### src/rtl/lsu_pkg.sv
// rtl/lsu_pkg.sv - shared constants and state encoding for the load/store unit
// Contents:
//   DEF_MEM_WORDS, DEF_AW : default data-memory geometry (words, word-index width)
//   F3_*                  : RISC-V funct3 codes for loads/stores
//   lsu_state_t           : controller FSM states
package lsu_pkg;

  localparam int DEF_MEM_WORDS = 256;
  localparam int DEF_AW        = 8;

  localparam logic [2:0] F3_B  = 3'b000;
  localparam logic [2:0] F3_H  = 3'b001;
  localparam logic [2:0] F3_W  = 3'b010;
  localparam logic [2:0] F3_BU = 3'b100;
  localparam logic [2:0] F3_HU = 3'b101;

  typedef enum logic [2:0] {
    S_IDLE,
    S_RD,
    S_LX,
    S_MRG,
    S_WR,
    S_ERR
  } lsu_state_t;

endpackage

### src/rtl/lsu_byte_lane.sv
// rtl/lsu_byte_lane.sv - byte/half lane extraction and sub-word merge
// Ports:
//   word     in  32  memory word (little-endian lanes, byte k = bits 8k+7:8k)
//   off      in  2   byte offset within the word
//   funct3   in  3   access size/sign code
//   sdata    in  32  store data (low byte/half used for SB/SH)
//   load_val out 32  sign- or zero-extended load value
//   merged   out 32  word with the addressed lane replaced by store data
module lsu_byte_lane
  import lsu_pkg::*;
(
  input  logic [31:0] word,
  input  logic [1:0]  off,
  input  logic [2:0]  funct3,
  input  logic [31:0] sdata,
  output logic [31:0] load_val,
  output logic [31:0] merged
);

  logic [7:0]  b;
  logic [15:0] h;

  always_comb begin
    b        = word[{off, 3'b000} +: 8];
    // Halfword accesses are aligned, so only off[1] picks the lane.
    h        = off[1] ? word[31:16] : word[15:0];
    load_val = word;
    merged   = word;
    case (funct3)
      F3_B:  load_val = {{24{b[7]}}, b};
      F3_H:  load_val = {{16{h[15]}}, h};
      F3_BU: load_val = {24'h0, b};
      F3_HU: load_val = {16'h0, h};
      default: load_val = word;
    endcase
    case (funct3)
      F3_B: merged[{off, 3'b000} +: 8] = sdata[7:0];
      F3_H: begin
        if (off[1]) merged[31:16] = sdata[15:0];
        else        merged[15:0]  = sdata[15:0];
      end
      default: merged = sdata;
    endcase
  end

endmodule

### src/rtl/lsu_mem_ctrl.sv
// rtl/lsu_mem_ctrl.sv - byte-addressed load/store initiator for a word-only data memory
// Ports:
//   CLK, RST                 clock (rising edge), synchronous active-high reset
//   req_valid/req_ready      core request handshake
//   req_we, req_funct3       store flag and RISC-V access code
//   req_addr, req_wdata      byte address and store data
//   resp_valid               one-cycle completion pulse
//   resp_rdata, resp_err     extended load data / error flag, held until next response
//   mem_addr, mem_wdata      word index and write word to memory
//   mem_we                   memory write enable
//   mem_rdata                memory read data, one cycle after mem_addr
module lsu_mem_ctrl
  import lsu_pkg::*;
#(
  parameter int MEM_WORDS = DEF_MEM_WORDS,
  parameter int AW        = DEF_AW
) (
  input  logic        CLK,
  input  logic        RST,
  input  logic        req_valid,
  output logic        req_ready,
  input  logic        req_we,
  input  logic [2:0]  req_funct3,
  input  logic [31:0] req_addr,
  input  logic [31:0] req_wdata,
  output logic        resp_valid,
  output logic [31:0] resp_rdata,
  output logic        resp_err,
  output logic [31:0] mem_addr,
  output logic [31:0] mem_wdata,
  output logic        mem_we,
  input  logic [31:0] mem_rdata
);

  lsu_state_t state_q, state_d;

  logic          we_q;
  logic [2:0]    f3_q;
  logic [AW+1:0] addr_q;
  logic [31:0]   wdata_q;
  logic [31:0]   mrg_q;

  logic          acc;
  logic          req_err;
  logic [31:0]   word_addr;
  logic [31:0]   load_val;
  logic [31:0]   merged;

  assign req_ready = (state_q == S_IDLE) && !RST;
  assign acc       = req_valid && req_ready;
  assign word_addr = {{(32-AW){1'b0}}, addr_q[AW+1:2]};

  // Request legality, evaluated on the raw inputs so the error path never
  // issues a memory cycle.
  always_comb begin
    req_err = 1'b0;
    if (req_we) begin
      case (req_funct3)
        F3_B:    req_err = 1'b0;
        F3_H:    req_err = req_addr[0];
        F3_W:    req_err = |req_addr[1:0];
        default: req_err = 1'b1;
      endcase
    end else begin
      case (req_funct3)
        F3_B, F3_BU: req_err = 1'b0;
        F3_H, F3_HU: req_err = req_addr[0];
        F3_W:        req_err = |req_addr[1:0];
        default:     req_err = 1'b1;
      endcase
    end
    if (|req_addr[31:AW+2])                        req_err = 1'b1;
    if ({2'b00, req_addr[31:2]} >= 32'(MEM_WORDS)) req_err = 1'b1;
  end

  always_ff @(posedge CLK) begin
    if (RST) state_q <= S_IDLE;
    else     state_q <= state_d;
  end

  always_comb begin
    state_d   = state_q;
    mem_addr  = 32'h0;
    mem_wdata = 32'h0;
    mem_we    = 1'b0;
    case (state_q)
      S_IDLE: begin
        if (acc) begin
          if (req_err)                              state_d = S_ERR;
          else if (!req_we || req_funct3 != F3_W)   state_d = S_RD;
          else                                      state_d = S_WR;
        end
      end
      S_RD: begin
        mem_addr = word_addr;
        state_d  = we_q ? S_MRG : S_LX;
      end
      S_LX:  state_d = S_IDLE;
      S_MRG: state_d = S_WR;
      S_WR: begin
        mem_addr  = word_addr;
        mem_wdata = (f3_q == F3_W) ? wdata_q : mrg_q;
        mem_we    = !RST;
        state_d   = S_IDLE;
      end
      S_ERR:   state_d = S_IDLE;
      default: state_d = S_IDLE;
    endcase
  end

  lsu_byte_lane u_lane (
    .word     (mem_rdata),
    .off      (addr_q[1:0]),
    .funct3   (f3_q),
    .sdata    (wdata_q),
    .load_val (load_val),
    .merged   (merged)
  );

  always_ff @(posedge CLK) begin
    if (RST) begin
      we_q       <= 1'b0;
      f3_q       <= 3'h0;
      addr_q     <= '0;
      wdata_q    <= 32'h0;
      mrg_q      <= 32'h0;
      resp_valid <= 1'b0;
      resp_rdata <= 32'h0;
      resp_err   <= 1'b0;
    end else begin
      resp_valid <= 1'b0;
      if (acc) begin
        we_q    <= req_we;
        f3_q    <= req_funct3;
        addr_q  <= req_addr[AW+1:0];
        wdata_q <= req_wdata;
      end
      case (state_q)
        S_LX: begin
          resp_valid <= 1'b1;
          resp_rdata <= load_val;
          resp_err   <= 1'b0;
        end
        S_MRG: mrg_q <= merged;
        S_WR: begin
          resp_valid <= 1'b1;
          resp_rdata <= 32'h0;
          resp_err   <= 1'b0;
        end
        S_ERR: begin
          resp_valid <= 1'b1;
          resp_rdata <= 32'h0;
          resp_err   <= 1'b1;
        end
        default: ;
      endcase
    end
  end

endmodule

### config.mk
export PLATFORM = asap7
export DESIGN_NAME = lsu_mem_ctrl
export DESIGN_NICKNAME = d
export VERILOG_FILES = /design/src/rtl/lsu_pkg.sv /design/src/rtl/lsu_byte_lane.sv /design/src/rtl/lsu_mem_ctrl.sv
export SDC_FILE = /design/constraint.sdc
export NUM_CORES = 1
export LEC_CHECK = 0
export BUFFER_PORTS_ARGS = -buffer_cell BUFx2_ASAP7_75t_R
export CAP_MARGIN = 20
export CORE_AREA = 1 1 14.8 15
export CORNER = BC
export CTS_BUF_LIST = BUFx2_ASAP7_75t_R
export DETAILED_ROUTE_END_ITERATION = 7
export DIE_AREA = 0 0 15.8 16
export PLACE_DENSITY = 0.83
export SYNTH_ARGS = -nofsm -noshare
export SYNTH_HDL_FRONTEND = slang
export SYNTH_SLANG_ARGS = --single-unit
### constraint.sdc
# times in ps, capacitances in fF
create_clock -name CLK -period 240 [get_ports CLK]
set_input_delay 36 -clock CLK [delete_from_list [all_inputs] [get_ports CLK]]
set_output_delay 36 -clock CLK [all_outputs]
set_load 1 [all_outputs]
==> flow_metrics.py, run 1 <==
metrics = {
    "cts": {
        "h-tree-depth": 4,
        "clk_pin_slew_ps": 28,
        "cts_made_buffers": 17,
        "clock-sinks": 115,
        "clock-root-buffer": "BUFx2",
        "insertion_delay_ps": 62,
        "tritoncts": "built",
        "cts_buffer_depth": 2,
    },
    "drt": {
        "wl_um": 2700,
        "wl_m2_um": 906,
        "postRouteAntennaNets": 0,
        "vias": 8917,
        "drt_iter0_drc": 213,
        "dr_wl_m4_um": 330,
        "dr_wl_m3_um": 1350,
        "avgRoutedWirePerCell_um": 2.15,
        "first_pass_iters": 4,
        "drc": 0,
        "vias_per_cell": 7.10,
    },
    "global_route": {
        "grt_first_pass_wirelength_um": 4130,
        "m2_usage_pct": 28.2,
        "grt_pass1_vias": 8250,
        "grtUsageTotal_pct": 12.8,
        "top_usage_layer": "M2",
        "use_m3_pct": 26.0,
        "grt_use_m4_pct": 4.34,
        "grt_max_degree": 79,
        "globalRouteOverflowTotal": 0,
    },
    "worst_setup_path": {
        "crit_type": "reg -> out",
        "cp_top_family": "buffers and inverters",
        "slowest_stage": "DFFHQNx1",
        "worstPathMaxFanout": 20,
        "cp_cell_sequence": "INVx1 -> AND3x4 -> BUFx4f -> OA211x2 -> BUFx3",
        "critPathRequiredTime_ps": 204,
        "crit_path_start_kind": "flop",
        "crit_arrival_ps": 217,
        "cp-end-kind": "output pin",
        "crit_buf_inv": 3,
        "max_stage_delay_ps": 43,
    },
    "floorplanning": {
        "core_um2": 190,
        "die_area_um2": 253,
        "chipWidth_um": 15.8,
        "fp-row-count": 51,
        "dieHeight_um": 16,
        "start_util_pct": 54.2,
        "io_pins": 203,
    },
    "logic_synthesis": {
        "ys_ff_latch": 115,
        "syn_inst": 875,
        "ys_types": 44,
        "yosysSeqAreaShare_pct": 32.6,
        "syn_area_per_cell_um2": 0.118,
        "ys.flop_type": "DFFHQNx1",
        "yosys_warnings": 1,
        "synthArstFlopShare_pct": 0,
        "synth_area_um2": 103,
    },
    "outcome": {
        "outcome": "finished, violations left",
        "violations": "setup timing",
    },
    "final_layout": {
        "final_cell_mix": "BUFx2, INVx1, DFFHQNx1, AO21x1, BUFx3",
        "num_antenna_cells": 0,
        "drive_above_1_share_pct": 45.8,
        "nets": 1244,
        "layout_commonest_cell": "BUFx2",
        "areaGrowthSynthToFinish_pct": 24.2,
        "final_cell_count_no_fill": 1256,
    },
    "timing": {
        "holdWs_ps": 3.82,
        "max_freq_ghz": 3.95,
        "setup_slack_ps": -13.4,
        "hold_viol": 0,
        "rsz0062_at_grt": "yes",
        "worstMarginPinSlew_ps": 132,
        "clock_skew_ps": 5.41,
        "finalMaxSlewViolations": 0,
        "relSlewSlack_pct": 58.8,
        "min_period_ps": 253,
        "setup_viol": 32,
        "min_period_over_period_pct": 106,
    },
    "power": {
        "vdd_ir_drop_max_mv": 5.65,
        "finalPower_w": 0.00256,
        "p_leak_nw": 81.9,
        "powerDensity_nw_per_um2": 20000,
    },
    "placed_design": {
        "place.gp.congestion": 0.563,
        "dpl.hpwl_um": 1910,
        "dp_cells": 1108,
        "port_buffers": 178,
    },
    "worst_hold_path": {
        "hold_path.class": "in -> reg",
    },
    "job": {
        "drv_cap": 0,
    },
}
[final cells by class]
class	instances	area, um^2
fill	1053	61.8
multi-input combinational	499	54.6
sequential	115	33.6
timing repair buffer	322	25.7
inverter	162	7.23
tap	102	2.97
clock inverter	15	1.34
clock buffer	17	1.24
tie	24	1.05
[worst min-delay path, delay by kind of cell]
kind	cells	cell delay (ps)
buffers and inverters	2	22
AOI/OAI and AO/OA	2	20
[through the flow]
step                cell area (um^2)  setup WS [ps]  utilization (%)  TNS [ps]
detailed placement               115           13.6             60.4         0
global placement                 115           18.6             60.4         0
finish                           128          -13.4             67.4      -283
global route                     128          -18.7             67.4      -594
floorplan                        104           36.7                -         0
CTS                              126          -9.07             66.3      -278
[metal layers]
layer,part of all wire [%],vias to the layer above
M7,0,-
M6,0,0
M5,4.3,0
M4,12,141
M3,50,690
M2,34,4610
M1,-,3476
[state kept, by name, indices dropped and copies added (netlist names)]
register	count
wdata_q	32
we_q	1
state_q	3
f3_q	3
resp_rdata	32
addr_q	10
resp_err	1
resp_valid	1
mrg_q	32
[power breakdown]
group          switching (W)  internal (W)  leakage, nW  total [W]
clock               0.000334      0.000138         1.75   0.000472
combinational       0.000586      0.000524         61.2    0.00111
sequential          0.000100      0.000873         19.0   0.000973
total                0.00102       0.00153         81.9    0.00256
[final timing paths]
kind | from | to | slack (ps) | cells after the start
worst min register to register | resp_rdata[7] | resp_rdata[7] | 36 | 1
worst max-delay path | f3_q[1] | mem_wdata[31] | -13 | 5
worst max register to register | state_q[0] | resp_rdata[0] | 10 | 6
worst min-delay path | mem_rdata[19] | resp_rdata[19] | 4 | 4
[Yosys cell counts, types with 4 or more instances]
master	n	area [um^2]
BUFx6f	5	0.729
OAI21x1	25	2.92
INVx2	4	0.233
DFFHQNx1	115	33.5
AO221x1	9	1.31
NAND2x1	52	4.55
INVx1	156	6.82
OA211x2	46	5.37
AOI21x1	18	2.10
OAI22x1	4	0.583
AO22x2	10	1.46
NOR2x1	33	2.89
OA21x2	49	5.00
AND3x1	5	0.437
AO21x1	86	7.52
OR3x1	57	4.99
AO22x1	14	1.84
BUFx3	28	2.45
OR4x1	8	0.816
OR2x2	6	0.525
AOI22x1	10	1.46
BUFx2	63	4.59
OA222x2	14	2.45
AND2x2	14	1.22
AO32x1	5	0.583
AOI221x1	11	2.25
[logic make-up after synthesis]
logic type	after synthesis	synth area share [%]
AOI/OAI and AO/OA	310	35.4
buffers and inverters	261	15.2
and+or+nand+nor	187	16.6
DFF	115	32.6
xor gates and xnor gates	1	0.156
other	1	0.0425
[what timing repair did]
action | CTS | global route
pin swaps | 1 | 3
setup buffers | 6 | 6
setup endpoints to repair | 41 | 56
hold endpoints to repair | 54 | 7
hold buffers | 93 | 7
gates cloned | 3 | 1
gates resized for setup | 37 | 22
No activity file was read; power rests on OpenSTA's default activity.
==> inputs of run 2 (changes only) <==
--- a/config.mk
+++ b/config.mk
@@ -13,6 +13,7 @@
 export DETAILED_ROUTE_END_ITERATION = 7
 export DIE_AREA = 0 0 15.8 16
 export PLACE_DENSITY = 0.83
+export REMOVE_ABC_BUFFERS = 1
 export SYNTH_ARGS = -nofsm -noshare
 export SYNTH_HDL_FRONTEND = slang
 export SYNTH_SLANG_ARGS = --single-unit
==> flow_metrics.py, run 2 (synthesized netlist as in run 1, its figures left out) <==
metrics = {
    "timing": {
        "min_period_ps": 252,
        "hold_viol": 0,
        "setup_viol": 34,
        "worstMarginPinSlew_ps": 141,
        "finalMaxSlewViolations": 0,
        "rsz0062_at_grt": "yes",
        "clock_skew_ps": 5.26,
        "min_period_over_period_pct": 105,
        "holdWs_ps": 4.18,
        "relSlewSlack_pct": 56.0,
        "setup_slack_ps": -12.2,
        "max_freq_ghz": 3.97,
    },
    "worst_setup_path": {
        "cp_top_family": "flip-flops",
        "cp_cell_sequence": "INVx2 -> AND3x4 -> BUFx6f -> NAND2x1 -> OA211x2 -> BUFx3",
        "slowest_stage": "DFFHQNx2",
        "max_stage_delay_ps": 48,
        "crit_arrival_ps": 216,
        "critPathRequiredTime_ps": 204,
        "crit_type": "reg -> out",
        "crit_buf_inv": 3,
        "worstPathMaxFanout": 7,
        "crit_path_start_kind": "flop",
        "cp-end-kind": "output pin",
    },
    "final_layout": {
        "num_antenna_cells": 0,
        "seq_area_um2": 33.6,
        "areaGrowthSynthToFinish_pct": 25.0,
        "multi_input_area_um2": 54.8,
        "fin_util_pct": 67.8,
        "drive_above_1_share_pct": 46.6,
        "nFillCells": 991,
        "layout_commonest_cell": "BUFx2",
        "reg_top3": "mrg_q: 32 flops, resp_rdata: 32 flops, wdata_q: 32 flops",
        "nets": 1252,
        "final_cell_mix": "BUFx2, INVx1, DFFHQNx1, AO21x1, BUFx3",
    },
    "global_route": {
        "grtUsageTotal_pct": 12.8,
        "grt_first_pass_wirelength_um": 4160,
        "grt_max_degree": 79,
        "globalRouteOverflowTotal": 0,
        "grt_pass1_vias": 8296,
    },
    "drt": {
        "vias": 9075,
        "postRouteAntennaNets": 0,
        "vias_per_cell": 7.18,
        "drt_iter0_drc": 183,
        "first_pass_iters": 4,
        "avgRoutedWirePerCell_um": 2.14,
        "drc": 0,
        "wl_um": 2700,
    },
    "power": {
        "p_leak_nw": 83.1,
        "seqPwrFrac_pct": 38.2,
        "vdd_ir_drop_max_mv": 5.70,
        "finalPower_w": 0.00253,
        "switchingPower_w": 0.000981,
        "pwr-share-clk_pct": 16.5,
        "internal_power_w": 0.00155,
        "powerDensity_nw_per_um2": 19700,
        "power_frac_comb_pct": 45.3,
        "switching_share_pct": 38.8,
    },
    "cts": {
        "tritoncts": "built",
        "clock-root-buffer": "BUFx2",
        "insertion_delay_ps": 59,
        "cts_made_buffers": 17,
        "cts_buffer_depth": 2,
        "clk_pin_slew_ps": 25,
        "clock-sinks": 115,
        "h-tree-depth": 4,
    },
    "outcome": {
        "outcome": "finished, violations left",
        "violations": "setup timing",
    },
    "floorplanning": {
        "die_area_um2": 253,
        "core_um2": 190,
        "io_pins": 203,
        "dieHeight_um": 16,
        "fp-row-count": 51,
        "chipWidth_um": 15.8,
        "start_util_pct": 54.2,
    },
    "placed_design": {
        "dp_slack_ps": 16.3,
        "dpl.hpwl_um": 1840,
        "port_buffers": 178,
        "place.gp.congestion": 0.601,
    },
    "job": {
        "drv_cap": 0,
    },
    "worst_hold_path": {
        "hold_path.class": "in -> reg",
    },
}
==> run 2: final cells by class <==
cell class	instances	share of cell area, %
clock buffers	20	1.13
inverters	162	5.63
repair buffers	330	20.7
tie cells	24	0.816
clock inverters	12	0.624
well taps	102	2.31
flip-flops and latches	115	26.1
multi-input cells	499	42.6
==> run 2: routing by layer <==
| layer | vias to the layer above | GRT usage, % | wire length [um] |
|---|---|---|---|
| M1 | 3493 | - | - |
| M2 | 4746 | 27.8 | 906 |
| M3 | 725 | 25.5 | 1320 |
| M4 | 111 | 5.01 | 371 |
| M5 | 0 | 3.83 | 100 |
| M6 | 0 | 0 | 0 |
| M7 | - | 0 | 0 |
==> run 2: final timing paths <==
kind | slack, ps | cells past startpoint | startpoint | to
max | -12 | 6 | f3_q[1] | mem_wdata[9]
min | 4 | 4 | mem_rdata[19] | resp_rdata[19]
max reg2reg | 15 | 7 | f3_q[1] | mrg_q[14]
min reg2reg | 37 | 1 | resp_rdata[14] | resp_rdata[14]
==> run 2: per-stage QoR <==
stage	setup TNS [ps]	std cells	area [um^2]
after floorplan	-12446	799	95.5
after global placement	0	1110	115
after detailed placement	0	1110	115
after CTS	-309	1249	126
after global routing	-723	1264	129
final	-317	1264	129
==> run 2: timing repair <==
item | 4_1_cts | 5_1_grt
setup buffers | 8 | 8
hold buffers | 94 | 6
hold endpoints to repair | 55 | 6
cloned | 5 | 1
resized for setup | 47 | 31
pin swaps | 2 | 3
endpoints found under the setup margin | 41 | 41
==> run 2: tightest hold or removal path, stage by stage <==
cell	delay [ps]
BUFx2	13
INVx1	7
OAI21x1	6
AO22x1	14
==> run 2: power by group through the flow <==
stage	clock network [W]	registers (W)	logic (W)
floorplan	0	0.00101	0.000739
global placement	0	0.000998	0.000963
detailed placement	0	0.000999	0.000972
CTS	0.000418	0.000962	0.00108
global route	0.000441	0.000972	0.00119
finish	0.000417	0.000967	0.00114
==> inputs of run 3 (changes only) <==
--- a/config.mk
+++ b/config.mk
@@ -7,12 +7,12 @@
 export LEC_CHECK = 0
 export BUFFER_PORTS_ARGS = -buffer_cell BUFx2_ASAP7_75t_R
 export CAP_MARGIN = 20
-export CORE_AREA = 1 1 14.8 15
+export CORE_AREA = 1 1 15.4 15.6
 export CORNER = BC
 export CTS_BUF_LIST = BUFx2_ASAP7_75t_R
 export DETAILED_ROUTE_END_ITERATION = 7
-export DIE_AREA = 0 0 15.8 16
-export PLACE_DENSITY = 0.83
+export DIE_AREA = 0 0 16.4 16.6
+export PLACE_DENSITY = 0.8
 export REMOVE_ABC_BUFFERS = 1
 export SYNTH_ARGS = -nofsm -noshare
 export SYNTH_HDL_FRONTEND = slang
==> constraint.sdc (replaced) <==
# times in ps, capacitances in fF
create_clock -name CLK -period 220 [get_ports CLK]
set_input_delay 33 -clock CLK [delete_from_list [all_inputs] [get_ports CLK]]
set_output_delay 33 -clock CLK [all_outputs]
set_load 1 [all_outputs]
==> flow_metrics.py, run 3 (synthesized netlist as in run 1, its figures left out) <==
metrics = {
    "timing": {
        "holdWs_ps": 3.74,
        "setup_tns_ps": -1017,
        "setup_slack_ps": -26.9,
        "min_period_ps": 247,
        "setup_viol": 41,
        "rsz0062_at_grt": "yes",
        "max_freq_ghz": 4.05,
        "worstMarginPinSlew_ps": 233,
        "hold_viol": 0,
        "min_period_over_period_pct": 112,
        "finalMaxSlewViolations": 0,
        "relSlewSlack_pct": 27.2,
        "clock_skew_ps": 4.81,
    },
    "outcome": {
        "violations": "setup timing",
        "outcome": "finished, violations left",
    },
    "power": {
        "vdd_ir_drop_max_mv": 8.08,
        "finalPower_w": 0.00277,
        "powerDensity_nw_per_um2": 21400,
        "p_leak_nw": 83.2,
    },
    "worst_setup_path": {
        "worstPathMaxFanout": 21,
        "cp-end-kind": "output pin",
        "reg2reg_from": "addr_q[1]",
        "crit_arrival_ps": 214,
        "crit_type": "reg -> out",
        "ff2ff_path_depth": 6,
        "timing.rr.end": "mrg_q[21]",
        "crit_path_start_kind": "flop",
        "r2r_setup_slack_ps": 5,
        "critPathRequiredTime_ps": 187,
    },
    "placed_design": {
        "place_area_um2": 115,
        "port_buffers": 178,
        "place.gp.congestion": 0.585,
        "dpl.hpwl_um": 1860,
    },
    "drt": {
        "vias_per_cell": 7.02,
        "drt_iter0_drc": 232,
        "wl_um": 2690,
        "avgRoutedWirePerCell_um": 2.10,
        "first_pass_iters": 4,
        "postRouteAntennaNets": 0,
        "drc": 0,
        "vias": 9017,
    },
    "worst_hold_path": {
        "hold_end": "resp_rdata[16]",
        "hold_path.class": "in -> reg",
        "min_from": "mem_rdata[16]",
        "hold_depth": 4,
    },
    "final_layout": {
        "layout_commonest_cell": "BUFx2",
        "drive_above_1_share_pct": 47.0,
        "areaGrowthSynthToFinish_pct": 26.1,
        "reg_top3": "mrg_q: 32 flops, resp_rdata: 32 flops, wdata_q: 32 flops",
        "nFillCells": 1090,
        "num_antenna_cells": 0,
        "design_area_um2": 130,
        "seq_area_um2": 33.6,
        "final_cell_mix": "BUFx2, INVx1, DFFHQNx1, AO21x1, BUFx3",
        "multi_input_area_um2": 54.7,
        "nets": 1268,
    },
    "cts": {
        "insertion_delay_ps": 59,
        "clock-sinks": 115,
        "h-tree-depth": 4,
        "cts_buffer_depth": 2,
        "tritoncts": "built",
        "clk_pin_slew_ps": 25,
        "clock-root-buffer": "BUFx2",
        "cts_made_buffers": 17,
    },
    "job": {
        "drv_cap": 0,
    },
    "global_route": {
        "grt_first_pass_wirelength_um": 4090,
        "grtUsageTotal_pct": 11.7,
        "globalRouteOverflowTotal": 0,
        "grt_pass1_vias": 8316,
        "grt_max_degree": 79,
    },
    "floorplanning": {
        "fp-row-count": 53,
        "io_pins": 203,
        "core_um2": 206,
        "start_util_pct": 50.0,
        "die_area_um2": 272,
        "dieHeight_um": 16.6,
        "chipWidth_um": 16.4,
    },
}
==> run 3: cell types whose count changed in the layout (fill, tap and decap cells not counted), sizes merged <==
cell and delta:
BUF +17, AND3 -1
==> run 3: routing by layer <==
layer / vias to the layer above / wire (um) / GRT usage (%)
M1: 3523 / - / -
M2: 4742 / 934 / 25.3
M3: 642 / 1300 / 23.2
M4: 110 / 352 / 5.12
M5: 0 / 109 / 3.66
M6: 0 / 0 / 0
M7: - / 0 / 0
==> run 3: worst max path at each step <==
stage | endpoint | start | slack (ps) | depth (start not counted)
final | mem_wdata[18] | f3_q[1] | -27 | 5
after CTS | mem_wdata[2] | f3_q[1] | -27 | 6
after detailed placement | mem_wdata[19] | f3_q[0] | 7 | 5
after global placement | mem_wdata[26] | f3_q[0] | 14 | 5
after floorplan | mem_wdata[0] | f3_q[1] | -202 | 3
after global routing | mem_wdata[12] | f3_q[1] | -35 | 6
==> run 3: where the power goes <==
| group | switching [W] | leakage, nW | internal (W) |
|---|---|---|---|
| clock network | 0.000316 | 1.38 | 0.000142 |
| logic | 0.000656 | 62.9 | 0.000603 |
| registers | 0.000100 | 19.0 | 0.000952 |
==> run 3: what timing repair did <==
action | in CTS | in global routing
setup buffers | 7 | 9
hold endpoints to repair | 63 | 12
hold buffers | 104 | 12
setup endpoints to repair | 42 | 42
pin swaps | 1 | 3
cloned | 4 | 3
gates resized for setup | 50 | 15
==> run 3: critical path, cell delays in order (launching register included) <==
cell and delay [ps]:
DFFHQNx1 45, INVx2 9, AND3x4 27, BUFx4f 25, OA211x2 28, BUFx3 13
==> run 3: cell type report <==
type                    count  area share (%)
flip-flops and latches    115            25.9
inverters                 162            5.57
clock inverters            12           0.618
well taps                 106            2.38
tie cells                  24           0.809
clock buffers              20            1.12
repair buffers            347            21.5
multi-input cells         498            42.1
==> run 3: through the flow <==
step	instances	worst slack, ps	utilization, %
finish	1284	-26.9	63.1
global route	1284	-34.8	63.1
CTS	1261	-26.6	61.8
detailed placement	1114	7.34	55.9
global placement	1114	13.8	55.9
floorplan	799	-202	-
